$ cat src/rtl/video_pkg.sv
// Shared constants and helpers for the video/sprite path: PS/2 arrow-key
// scan codes, direction-bit layout, visible-area timing and the decoder state type.
// Pure declarations; no logic, no latency, no flow control.
package video_pkg;

  // Visible area
  localparam int H_PIXELS = 640;
  localparam int V_PIXELS = 480;

  // PS/2 set-2 scan codes used by the arrow decoder
  localparam logic [7:0] SC_EXT   = 8'hE0;
  localparam logic [7:0] SC_BRK   = 8'hF0;
  localparam logic [7:0] SC_UP    = 8'h75;
  localparam logic [7:0] SC_DOWN  = 8'h72;
  localparam logic [7:0] SC_LEFT  = 8'h6B;
  localparam logic [7:0] SC_RIGHT = 8'h74;

  // Bit positions inside the 4-bit {up, down, left, right} direction vector.
  // Opposite directions differ only in bit 0 of their index.
  localparam int DIR_U = 3;
  localparam int DIR_D = 2;
  localparam int DIR_L = 1;
  localparam int DIR_R = 0;

  typedef enum logic [1:0] {
    S_IDLE    = 2'd0,
    S_EXT     = 2'd1,
    S_EXT_BRK = 2'd2,
    S_BRK     = 2'd3
  } dec_state_e;

  // Returns {is_arrow, dir_index} for a scan-code byte.
  function automatic logic [2:0] arrow_decode(input logic [7:0] code);
    logic [2:0] res;
    res = 3'b000;
    case (code)
      SC_UP:    res = {1'b1, 2'(DIR_U)};
      SC_DOWN:  res = {1'b1, 2'(DIR_D)};
      SC_LEFT:  res = {1'b1, 2'(DIR_L)};
      SC_RIGHT: res = {1'b1, 2'(DIR_R)};
      default:  res = 3'b000;
    endcase
    return res;
  endfunction

  // Index of the direction on the same axis, pointing the other way.
  function automatic logic [1:0] opposite_dir(input logic [1:0] k);
    return k ^ 2'b01;
  endfunction

endpackage

$ cat src/rtl/ps2_arrow_decoder.sv
// Decodes extended PS/2 arrow make/break sequences into one-cycle strobes.
// Strobes are combinational in the cycle the final byte is valid (0-cycle).
// No backpressure: bytes are consumed whenever byte_vld_i is high.
module ps2_arrow_decoder
  import video_pkg::*;
(
  input  logic       clk_i,
  input  logic       rst_i,
  input  logic [7:0] byte_i,
  input  logic       byte_vld_i,
  output logic       make_o,
  output logic       brk_o,
  output logic [1:0] key_o
);

  dec_state_e state_q, state_d;
  logic [2:0] arrow;

  assign arrow = arrow_decode(byte_i);

  // State register; reset aborts any partially received sequence.
  always_ff @(posedge clk_i or posedge rst_i) begin
    if (rst_i) state_q <= S_IDLE;
    else       state_q <= state_d;
  end

  // Next-state and event strobes; only valid bytes advance the FSM.
  always_comb begin
    state_d = state_q;
    make_o  = 1'b0;
    brk_o   = 1'b0;
    key_o   = arrow[1:0];
    if (byte_vld_i) begin
      if (byte_i == SC_EXT) begin
        // An extended prefix always restarts the sequence.
        state_d = S_EXT;
      end else begin
        case (state_q)
          S_IDLE:    state_d = (byte_i == SC_BRK) ? S_BRK : S_IDLE;
          S_EXT: begin
            if (byte_i == SC_BRK) begin
              state_d = S_EXT_BRK;
            end else begin
              make_o  = arrow[2];
              state_d = S_IDLE;
            end
          end
          S_EXT_BRK: begin
            brk_o   = arrow[2];
            state_d = S_IDLE;
          end
          S_BRK:     state_d = S_IDLE;  // non-extended release: drop the code
          default:   state_d = S_IDLE;
        endcase
      end
    end
  end

endmodule

$ cat src/rtl/sprite_motion_ctrl.sv
// Arrow-key driven sprite mover: key events steer dir, frame_tick steps the centre, borders bounce.
// dir/key_evt update 1 cycle after the final key byte; position 1 cycle after frame_tick.
// No backpressure: every valid byte and every frame_tick is consumed in its cycle.
module sprite_motion_ctrl #(
  parameter int H_PIXELS = video_pkg::H_PIXELS,
  parameter int V_PIXELS = video_pkg::V_PIXELS,
  parameter int SQ_HALF  = 10,
  parameter int INIT_X   = 320,
  parameter int INIT_Y   = 240,
  parameter int STEP     = 1,
  parameter int STICKY   = 1
) (
  input  logic       vga_clk,
  input  logic       reset,
  input  logic [7:0] ps2_byte,
  input  logic       ps2_byte_valid,
  input  logic       frame_tick,
  output logic [9:0] sq_pos_x,
  output logic [9:0] sq_pos_y,
  output logic [3:0] dir,
  output logic       key_evt
);
  import video_pkg::DIR_U;
  import video_pkg::DIR_D;
  import video_pkg::DIR_L;
  import video_pkg::DIR_R;
  import video_pkg::opposite_dir;

  // Centre limits and step, widened to 11 bits so +/- STEP never wraps.
  localparam logic [10:0] X_MIN  = 11'(SQ_HALF);
  localparam logic [10:0] X_MAX  = 11'(H_PIXELS - 1 - SQ_HALF);
  localparam logic [10:0] Y_MIN  = 11'(SQ_HALF);
  localparam logic [10:0] Y_MAX  = 11'(V_PIXELS - 1 - SQ_HALF);
  localparam logic [10:0] STEP_W = 11'(STEP);

  logic [9:0]  x_q, x_d, y_q, y_d;
  logic [3:0]  dir_q, dir_d;
  logic        key_evt_q, key_evt_d;
  logic        dec_make, dec_brk;
  logic [1:0]  dec_key;
  logic [10:0] x_ext, y_ext, x_inc, x_dec, y_inc, y_dec;

  ps2_arrow_decoder u_dec (
    .clk_i      (vga_clk),
    .rst_i      (reset),
    .byte_i     (ps2_byte),
    .byte_vld_i (ps2_byte_valid),
    .make_o     (dec_make),
    .brk_o      (dec_brk),
    .key_o      (dec_key)
  );

  assign x_ext = {1'b0, x_q};
  assign y_ext = {1'b0, y_q};
  assign x_inc = x_ext + STEP_W;
  assign x_dec = x_ext - STEP_W;
  assign y_inc = y_ext + STEP_W;
  assign y_dec = y_ext - STEP_W;

  // Motion/bounce from the registered dir, then key events overriding dir.
  always_comb begin
    x_d       = x_q;
    y_d       = y_q;
    dir_d     = dir_q;
    key_evt_d = 1'b0;

    if (frame_tick) begin
      // Vertical axis: up wins if both flags are somehow set.
      if (dir_q[DIR_U]) begin
        if (y_ext >= Y_MIN + STEP_W) begin
          y_d = y_dec[9:0];
        end else begin
          y_d          = Y_MIN[9:0];
          dir_d[DIR_U] = 1'b0;
          dir_d[DIR_D] = 1'b1;
        end
      end else if (dir_q[DIR_D]) begin
        if (y_inc <= Y_MAX) begin
          y_d = y_inc[9:0];
        end else begin
          y_d          = Y_MAX[9:0];
          dir_d[DIR_D] = 1'b0;
          dir_d[DIR_U] = 1'b1;
        end
      end

      // Horizontal axis: left wins if both flags are somehow set.
      if (dir_q[DIR_L]) begin
        if (x_ext >= X_MIN + STEP_W) begin
          x_d = x_dec[9:0];
        end else begin
          x_d          = X_MIN[9:0];
          dir_d[DIR_L] = 1'b0;
          dir_d[DIR_R] = 1'b1;
        end
      end else if (dir_q[DIR_R]) begin
        if (x_inc <= X_MAX) begin
          x_d = x_inc[9:0];
        end else begin
          x_d          = X_MAX[9:0];
          dir_d[DIR_R] = 1'b0;
          dir_d[DIR_L] = 1'b1;
        end
      end
    end

    // Key update is applied last so it wins over a same-cycle bounce.
    if (dec_make) begin
      if (dir_q[dec_key]) begin
        // Re-pressing an active direction locks motion to that axis only.
        dir_d          = 4'b0000;
        dir_d[dec_key] = 1'b1;
      end else begin
        dir_d[dec_key]               = 1'b1;
        dir_d[opposite_dir(dec_key)] = 1'b0;
      end
      key_evt_d = 1'b1;
    end else if (dec_brk && (STICKY == 0)) begin
      dir_d[dec_key] = 1'b0;
      key_evt_d      = 1'b1;
    end
  end

  // State registers.
  always_ff @(posedge vga_clk or posedge reset) begin
    if (reset) begin
      x_q       <= 10'(INIT_X);
      y_q       <= 10'(INIT_Y);
      dir_q     <= 4'b0000;
      key_evt_q <= 1'b0;
    end else begin
      x_q       <= x_d;
      y_q       <= y_d;
      dir_q     <= dir_d;
      key_evt_q <= key_evt_d;
    end
  end

  assign sq_pos_x = x_q;
  assign sq_pos_y = y_q;
  assign dir      = dir_q;
  assign key_evt  = key_evt_q;

endmodule

$ cat config.mk
export PLATFORM = ihp-sg13g2
export DESIGN_NAME = sprite_motion_ctrl
export DESIGN_NICKNAME = d
export VERILOG_FILES = /design/src/rtl/video_pkg.sv /design/src/rtl/ps2_arrow_decoder.sv /design/src/rtl/sprite_motion_ctrl.sv
export SDC_FILE = /design/constraint.sdc
export NUM_CORES = 1
export LEC_CHECK = 0
export BUFFER_PORTS_ARGS = -buffer_cell sg13g2_buf_2
export CORE_MARGIN = 22
export CORE_UTILIZATION = 59
export DETAILED_ROUTE_END_ITERATION = 10
export GPL_ROUTABILITY_DRIVEN = 0
export HOLD_SLACK_MARGIN = 0.02
export PLACE_DENSITY = 0.82
export SYNTH_ARGS = -nofsm -noshare
export SYNTH_HDL_FRONTEND = slang
export SYNTH_SLANG_ARGS = --single-unit
$ cat constraint.sdc
create_clock -name vga_clk -period 1.6 [get_ports vga_clk]
set_input_delay 0.32 -clock vga_clk [delete_from_list [all_inputs] [get_ports vga_clk]]
set_output_delay 0.32 -clock vga_clk [all_outputs]
set_load 0.02 [all_outputs]
==> results of run 1 <==
==> stage by stage <==
stage               hold WS (ns)  worst slack, ns   util
global route               0.317            0.121  0.693
finish                     0.302            0.254  0.693
CTS                        0.307            0.301  0.693
floorplan                  0.273            0.343      -
detailed placement         0.292            0.267  0.682
global placement           0.289            0.309  0.682
==> flip-flops by register name (all words and copies together), names as in the netlist <==
register,cells
sq_pos_x,10
u_dec.state_q,2
dir,4
key_evt,1
sq_pos_y,10
==> power breakdown <==
part	switching [W]	internal, W	total, W
Clock	0.000148	0.000118	0.000265
Combinational	0.000472	0.000311	0.000783
Sequential	0.000134	0.00108	0.00122
==> cell usage after synthesis <==
| master | n |
|---|---|
| nor2_1 | 30 |
| buf_4 | 3 |
| a21oi_2 | 1 |
| buf_8 | 1 |
| or4_1 | 1 |
| nand4_1 | 7 |
| nor4_2 | 2 |
| and4_1 | 3 |
| nand2_1 | 21 |
| nor4_1 | 11 |
| xor2_1 | 1 |
| a21o_1 | 11 |
| nand2b_1 | 17 |
| nor3_1 | 16 |
| buf_1 | 10 |
| inv_1 | 25 |
| a221oi_1 | 6 |
| xnor2_1 | 3 |
| a22oi_1 | 10 |
| nand3b_1 | 5 |
| or3_1 | 2 |
| or3_2 | 1 |
| o21ai_1 | 39 |
| dfrbpq_1 | 27 |
| or2_1 | 4 |
| and3_1 | 3 |
| and2_1 | 4 |
| nor2b_1 | 8 |
| nand3_1 | 13 |
| a21oi_1 | 29 |
| buf_2 | 4 |
| mux2_1 | 3 |
==> kinds of logic (layout without fill, tap and decap cells) <==
kind of cell / Yosys count / count (layout)
buf+inv: 43 / 102
simple gates: 148 / 148
compound gates: 96 / 96
flops: 27 / 27
mux: 3 / 3
xor+xnor: 4 / 4
==> final timing paths <==
path / from / endpoint
min in group asynchronous: reset / sq_pos_x[5]$_DFFE_PP0P_
hold reg to reg: sq_pos_y[7]$_DFFE_PP1P_ / sq_pos_y[7]$_DFFE_PP1P_
setup reg to reg: sq_pos_x[3]$_DFFE_PP0P_ / sq_pos_x[8]$_DFFE_PP1P_
hold / removal: sq_pos_y[7]$_DFFE_PP1P_ / sq_pos_y[7]$_DFFE_PP1P_
max in group asynchronous: reset / sq_pos_y[8]$_DFFE_PP0P_
setup / recovery: sq_pos_x[3]$_DFFE_PP0P_ / sq_pos_x[8]$_DFFE_PP1P_
==> metal layers <==
metal | track usage | up-vias | routed length (µm)
Metal1 | - | 1283 | -
Metal2 | 0.192 | 1138 | 4360
Metal3 | 0.123 | 84 | 4150
Metal4 | 0 | 0 | 326
Metal5 | 0 | - | 0
==> worst register-to-register path, stage delays in order (launching register included) <==
cell and delay [ns]:
dfrbpq_1 0.21, buf_1 0.17, nand4_1 0.19, nor2_1 0.20, nand2_1 0.12, nand2_1 0.06
a21oi_1 0.07, nor3_1 0.18
==> area by class of cell <==
cell class                 instances  area, µm²  share of cell area
clock buffer                       5       72.6              0.0159
inverter                          25        136              0.0298
timing repair buffer              71        582               0.127
sequential                        27       1320               0.289
multi-input combinational        251       2450               0.536
clock inverter                     1       5.44             0.00119
==> key figures, run 1 <==
Synthesis
  – Multiplexer share of the synthesized area: 0.0133
  – Gate Count Post-Synth: roughly 320
  – Sequential cell area fraction in the yosys report: 0.324
  – Post-synthesis simple-gate area fraction: 0.336
  – Yosys top cell area share: 0.324
  – Syn_nets: ~330
  – Largest family of logic cells by synthesized area: simple AND/OR/NAND/NOR gates
  – Compound-Gate Fraction of Synth Area: 0.237
  – Syn Std Cell Area: 4090 µm²
  – Mean post-synth cell area: around 13 µm²
  – Post-synth top area cell: dfrbpq_1
  – Synth top area cells: dfrbpq_1, o21ai_1, a21oi_1
  – Yosys warns: 1
  – Xor/xnor cell area share of the yosys netlist: 0.0142
  – Yosys cell types: 32
  – Flip-flop and latch count after synthesis: 27

Power
  – Power, Total: 0.00227 W
  – Pwr/cell area: around 500 nW/µm²
  – Static Leak: 141 nW
  – Worst VDD drop: 5.08 mV

Floorplan
  – Tap Count: 0
  – Core box area: 6590 µm²
  – Initial Util: 0.620
  – Die Y: between 100 and 150 µm
  – I/O Pins: 37
  – Die ar.: 16,200 µm²
  – Cell Rows: 21
  – Die span in x: 127 µm

Worst setup path
  – Critical path capture point type: flip-flop
  – Worst-path cell chain: buf_1 -> nand4_1 -> nor2_1 -> nand2_1 -> nand2_1 -> a21oi_1 -> nor3_1
  – Worst path arrival time: 1.38 ns
  – CP max stage delay: approximately 0.21 ns
  – Delay-heaviest family, CP: simple AND/OR/NAND/NOR gates
  – Critical setup path kind: reg2reg
  – R2r setup slk: 0.25 ns
  – Reg2Reg Depth: 7
  – Critical Path Most Common Cell: nand2_1
  – Crit path buf inv count: 1
  – Crit start category: flip-flop
  – Worst path depth: 7
  – Crit-path max FO: 8
  – Req. time, crit path: roughly 1.6 ns
  – Slowest-stage cell, CP: dfrbpq_1

Timing
  – Final Hold Fails: 0
  – Min cycle time layout: 1.35 ns
  – Unrepaired setup endpoints after global routing: false
  – Slew headroom: 0.858
  – Final setup viols: 0
  – Skew final: 0.00477 ns
  – Setup TNS: 0 ns
  – Max-fanout violation count: 0
  – Worst slew pin tran: about 0.36 ns
  – Final Cycle Share: 0.841
  – Fmax: 0.743 GHz
  – Final Slew Violations: 0

Placement
  – DP HPWL: between 7000 and 8000 µm
  – Post-placement cell count: 374
  – PortBufs: 36
  – Placed Area: 4490 µm²

GRT
  – Gr usage total: 0.0767
  – Vias in the first global route: 2,452
  – Largest net degree at the start of global routing: 9
  – First-pass GRT wire length: 14,300 µm
  – Total grt overflow: 0
  – Initial antenna violation count: 0

Clock tree
  – Clock tree root buffer cell: buf_4
  – H-tree depth: 2
  – Hold buffer count at CTS: 0
  – Later-pin clock latency in the skew report: around 0.2 ns
  – CTS tree: built
  – Sink Count: 27
  – CTS max path bufs: 2
  – # Post-CTS Setup Buffers: 0
  – Clock transition at the registers of the reported paths: 0.05 ns
  – PostCTS Resize Cnt: 0
  – CTS buffer count: 5

Finish
  – Layout fillers: 368
  – Commonest cells after routing, fill and taps aside: o21ai_1, buf_2, buf_1
  – Area delta synth->final: 11.9%
  – Commonest non-fill, non-tap cell in the layout: o21ai_1
  – Antenna fix cells: 0
  – Layout cell share with drive strength beyond 1: 0.121
  – Post-layout instance area: 4570 µm²
  – Layout Cells excl Fill: 380
  – Final net count: 393

Routing
  – DRC errors left: 0
  – Drt first pass iters: 4
  – Vias: approximately 2,500
  – Post-route ant nets: 0
  – Initial detailed-routing violation count: 119
  – WL/cell: 23.3 µm
  – Final wirelength: 8840 µm
  – Vias per inst: approximately 6.6

Job
  – Max Cap Viol: 0

Run status
  – Status: finished, final reports clean

Hold path
  – Worst Hold Depth: 2
  – Min-Delay Path Class: reg2reg
Note: power is estimated with default switching activity, not from simulation.
==> run 2: changes to the inputs <==
Clock period 1.6 ns to 1.25 ns, I/O delays scaled along.
==> key figures, run 2 (synthesis gave the netlist of run 1 again) <==
Worst setup path
  – Crit start category: flip-flop
  – Crit-path max FO: 5
  – Crit path buf inv count: 2
  – Delay-heaviest family, CP: compound AO/OA/AOI/OAI gates
  – Slowest-stage cell, CP: dfrbpq_1
  – Reg2Reg Depth: 8
  – Worst-path cell chain: nor4_1 -> or3_1 -> a221oi_1 -> buf_2 -> buf_1 -> a21oi_1 -> o21ai_1 -> a21oi_1
  – CP max stage delay: 0.23 ns
  – Req. time, crit path: about 1.3 ns
  – Worst path depth: 8
  – Critical Path Most Common Cell: a21oi_1
  – Critical setup path kind: reg2reg
  – Critical path capture point type: flip-flop
  – Worst path arrival time: 1.26 ns

Finish
  – Antenna fix cells: 0
  – Layout fillers: 351
  – Final net count: 413
  – Commonest non-fill, non-tap cell in the layout: buf_1
  – Layout cell share with drive strength beyond 1: 0.153
  – Layout Cells excl Fill: 400
  – Commonest cells after routing, fill and taps aside: buf_1, buf_2, o21ai_1
  – Area delta synth->final: 16.7%

Floorplan
  – Tap Count: 0
  – Initial Util: 0.620
  – Die Y: 127 µm
  – Core box area: 6590 µm²
  – I/O Pins: 37
  – Die span in x: 127 µm
  – Die ar.: between 15,000 and 20,000 µm²
  – Cell Rows: 21

Timing
  – Final Hold Fails: 0
  – Slew headroom: 0.872
  – Final Slew Violations: 0
  – Final Cycle Share: 0.950
  – Worst slew pin tran: around 0.32 ns
  – Skew final: 0.00834 ns
  – Unrepaired setup endpoints after global routing: true
  – Fmax: 0.842 GHz
  – Max-fanout violation count: 0
  – Min cycle time layout: 1.19 ns
  – Final setup viols: 0

Routing
  – WL/cell: 22.4 µm
  – Final wirelength: roughly 9000 µm
  – Vias: 2,536
  – Post-route ant nets: 0
  – Drt first pass iters: 4
  – Initial detailed-routing violation count: 118
  – DRC errors left: 0
  – Vias per inst: 6.34

GRT
  – Largest net degree at the start of global routing: 9
  – Gr usage total: 0.0768
  – Vias in the first global route: roughly 2,500
  – First-pass GRT wire length: 14,300 µm
  – Total grt overflow: 0
  – Initial antenna violation count: 0

Clock tree
  – H-tree depth: 2
  – Clock transition at the registers of the reported paths: 0.05 ns
  – CTS max path bufs: 2
  – CTS buffer count: 5
  – CTS tree: built
  – Sink Count: 27
  – Later-pin clock latency in the skew report: approximately 0.20 ns
  – Clock tree root buffer cell: buf_4

Placement
  – DP HPWL: 7120 µm
  – Post-placement cell count: 391
  – PortBufs: 36

Run status
  – Status: finished, final reports clean

Power
  – Static Leak: 132 nW
  – Worst VDD drop: 6.42 mV
  – Pwr/cell area: 620 nW/µm²
  – Power, Total: 0.00296 W

Hold path
  – Min-Delay Path Class: in2reg
  – Worst Hold Depth: 3

Job
  – Max Cap Viol: 0
-- run 2: area by class of cell --
type / count / area (µm²) / area share
multi-input combinational: 251 / 2480 / 0.521
sequential: 27 / 1330 / 0.279
timing repair buffer: 91 / 742 / 0.156
inverter: 25 / 136 / 0.0285
clock buffer: 5 / 72.6 / 0.0152
clock inverter: 1 / 5.44 / 0.00114
-- run 2: what timing repair did --
action	in CTS	in global routing
setup buffers	0	3
resized for setup	0	10
hold buffers	0	0
endpoints found under the setup margin	0	14
-- run 2: stage by stage --
stage	util	setup slack [ns]	setup TNS, ns	instance area [µm²]	hold WS (ns)
2_1_floorplan	-	0.00204	0	4090	0.273
3_3_place_gp	0.701	0.00850	0	4620	0.296
3_5_place_dp	0.701	-0.0112	-0.0197	4620	0.303
4_1_cts	0.713	0.0403	0	4700	0.239
5_1_grt	0.724	-0.0132	-0.0162	4770	0.230
6_report	0.724	0.0630	0	4770	0.248
-- run 2: worst min-delay path, delay by kind of cell --
| kind | cells | cell delay, ns |
|---|---|---|
| buffers and inverters | 1 | 0.07 |
| AO/OA/AOI/OAI | 1 | 0.07 |
| AND/OR/NAND/NOR | 1 | 0.03 |
-- run 2: final timing paths --
kind | startpoint | endpoint | slack, ns
worst max register to register | sq_pos_y[1]$_DFFE_PP0P_ | sq_pos_y[3]$_DFFE_PP0P_ | 0.06
worst max-delay path | sq_pos_y[1]$_DFFE_PP0P_ | sq_pos_y[3]$_DFFE_PP0P_ | 0.06
worst min register to register | sq_pos_y[7]$_DFFE_PP1P_ | sq_pos_y[7]$_DFFE_PP1P_ | 0.31
max in group asynchronous | reset | sq_pos_y[5]$_DFFE_PP1P_ | 0.59
worst min-delay path | ps2_byte_valid | u_dec.state_q[0]$_DFFE_PP0P_ | 0.25
min in group asynchronous | reset | sq_pos_y[0]$_DFFE_PP0P_ | 0.40
-- run 2: where the power goes --
part | switching (W) | internal (W)
clock | 0.000192 | 0.000151
combinational | 0.000645 | 0.000424
sequential | 0.000151 | 0.00140
total | 0.000988 | 0.00197
-- run 2: layer usage --
metal / wire [µm] / vias up / GRT usage
Metal1: - / 1321 / -
Metal2: 4260 / 1142 / 0.185
Metal3: 4230 / 73 / 0.128
Metal4: 447 / 0 / 0.00118
Metal5: 0 / - / 0
==> run 3: changes to the inputs <==
Settings changed: CELL_PAD_IN_SITES_DETAIL_PLACEMENT set to 1, CELL_PAD_IN_SITES_GLOBAL_PLACEMENT set to 1, CORE_UTILIZATION 59 to 45, PLACE_DENSITY 0.82 to unset, PLACE_DENSITY_LB_ADDON set to 0.1.
==> key figures, run 3 (synthesis gave the netlist of run 1 again) <==
Timing
  – Max-fanout violation count: 0
  – Final Slew Violations: 0
  – Slew headroom: 0.883
  – Final setup viols: 0
  – Setup TNS: 0 ns
  – Final Cycle Share: 0.970
  – Fmax: 0.824 GHz
  – Final Hold Fails: 0
  – Worst Slack Setup Final: ~0.037 ns
  – Skew final: between 0.004 and 0.005 ns
  – Min cycle time layout: 1.21 ns
  – Worst slew pin tran: 0.293 ns
  – WHS: 0.263 ns

Floorplan
  – Initial Util: 0.455
  – Tap Count: 0
  – Die Y: 139 µm
  – Die ar.: 19,400 µm²
  – Die span in x: 139 µm
  – Cell Rows: 25
  – I/O Pins: 37
  – Core box area: ~9000 µm²

Routing
  – Drt first pass iters: 4
  – Vias per inst: 6.31
  – DRC errors left: 0
  – Vias: between 2,000 and 3,000
  – Metal4 wire length: 225 µm
  – Initial detailed-routing violation count: 132
  – WL/cell: 26.2 µm
  – Final wirelength: between 10,000 and 15,000 µm
  – WL Metal3: 4840 µm
  – WL Metal2: 5660 µm
  – Post-route ant nets: 0

Power
  – Static Leak: 231 nW
  – Pwr/cell area: around 620 nW/µm²
  – Worst VDD drop: ~7.1 mV

Placement
  – DP HPWL: between 8000 and 9000 µm
  – Placed Area: about 4700 µm²
  – Post-placement cell count: 398
  – PortBufs: 36
  – Place WS: 0.00884 ns

Worst setup path
  – Req. time, crit path: 1.33 ns
  – Crit path buf inv count: 0
  – Delay-heaviest family, CP: simple AND/OR/NAND/NOR gates
  – Critical setup path kind: reg2reg
  – Crit-path max FO: 5
  – Worst-path cell chain: nor2b_1 -> nand3_1 -> nor2_1 -> nand2_1 -> a21oi_1 -> o21ai_1
  – Crit start category: flip-flop
  – Slowest-stage cell, CP: nor2_1
  – Critical path capture point type: flip-flop
  – CP max stage delay: 0.23 ns
  – Worst path arrival time: 1.29 ns

GRT
  – Initial antenna violation count: 0
  – First-pass GRT wire length: 16,900 µm
  – Vias in the first global route: about 2,700
  – Gr usage total: 0.0750
  – Largest net degree at the start of global routing: 9
  – Total grt overflow: 0

Clock tree
  – Clock transition at the registers of the reported paths: 0.05 ns
  – H-tree depth: 2
  – CTS buffer count: 5
  – Later-pin clock latency in the skew report: around 0.20 ns
  – Clock tree root buffer cell: buf_4
  – CTS max path bufs: 2
  – Hold buffer count at CTS: 0
  – CTS tree: built
  – Sink Count: 27

Finish
  – Antenna fix cells: 0
  – Layout cell share with drive strength beyond 1: 0.171
  – Post-layout instance area: around 5000 µm²
  – Final net count: 423
  – Commonest cells after routing, fill and taps aside: buf_1, buf_2, o21ai_1
  – Commonest non-fill, non-tap cell in the layout: buf_1
  – Layout Cells excl Fill: 410
  – Area delta synth->final: 19.2%

Hold path
  – Min-Delay Path Class: in2reg

Job
  – Max Cap Viol: 0

Run status
  – Status: finished, final reports clean
## run 3: area by class of cell
cell class                 instances  area, µm²
fill                             690       4110
sequential                        27       1340
clock buffer                       5       72.6
clock inverter                     1       5.44
inverter                          25        136
multi-input combinational        251       2500
timing repair buffer             101        816
## run 3: path summary, 6_finish.rpt
| path | start | slack, ns | end | cells after the start |
|---|---|---|---|---|
| setup / recovery | sq_pos_x[8]$_DFFE_PP1P_ | 0.04 | sq_pos_x[2]$_DFFE_PP0P_ | 6 |
| hold / removal | ps2_byte[0] | 0.26 | dir[1]$_DFF_PP0_ | 3 |
| setup reg to reg | sq_pos_x[8]$_DFFE_PP1P_ | 0.04 | sq_pos_x[2]$_DFFE_PP0P_ | 6 |
| hold reg to reg | u_dec.state_q[1]$_DFFE_PP0P_ | 0.33 | u_dec.state_q[1]$_DFFE_PP0P_ | 1 |
| max in group asynchronous | reset | 0.56 | sq_pos_y[6]$_DFFE_PP1P_ | 3 |
| min in group asynchronous | reset | 0.37 | dir[2]$_DFF_PP0_ | 2 |
## run 3: repair_timing
item / CTS / global route
pin swaps: 1 / 8
endpoints found under the setup margin: 1 / 18
setup buffers: 1 / 5
endpoints found under the hold margin: 0 / 0
resized for setup: 0 / 20
gates cloned: 0 / 0
## run 3: routing by layer
metal	GRT usage	share of wire	vias to the layer above
Metal3	0.123	0.45	38
Metal2	0.184	0.53	1207
Metal5	0	0	-
Metal4	0	0.021	0
Metal1	-	-	1342
## run 3: metrics by stage
stage,utilization,total power [W]
floorplan,-,0.00228
global placement,0.521,0.00261
detailed placement,0.521,0.00265
CTS,0.530,0.00299
global route,0.542,0.00321
finish,0.542,0.00303
## run 3: power breakdown
| part | switching (W) | total (W) | internal [W] |
|---|---|---|---|
| Sequential | 0.000184 | 0.00159 | 0.00141 |
| Combinational | 0.000655 | 0.00109 | 0.000440 |
| Clock | 0.000193 | 0.000344 | 0.000151 |
## run 3: worst reg2reg max path, stage delays in order, from the launching register on
cell and delay (ns):
dfrbpq_1 0.20, nor2b_1 0.15, nand3_1 0.18, nor2_1 0.23
nand2_1 0.14, a21oi_1 0.11, o21ai_1 0.07
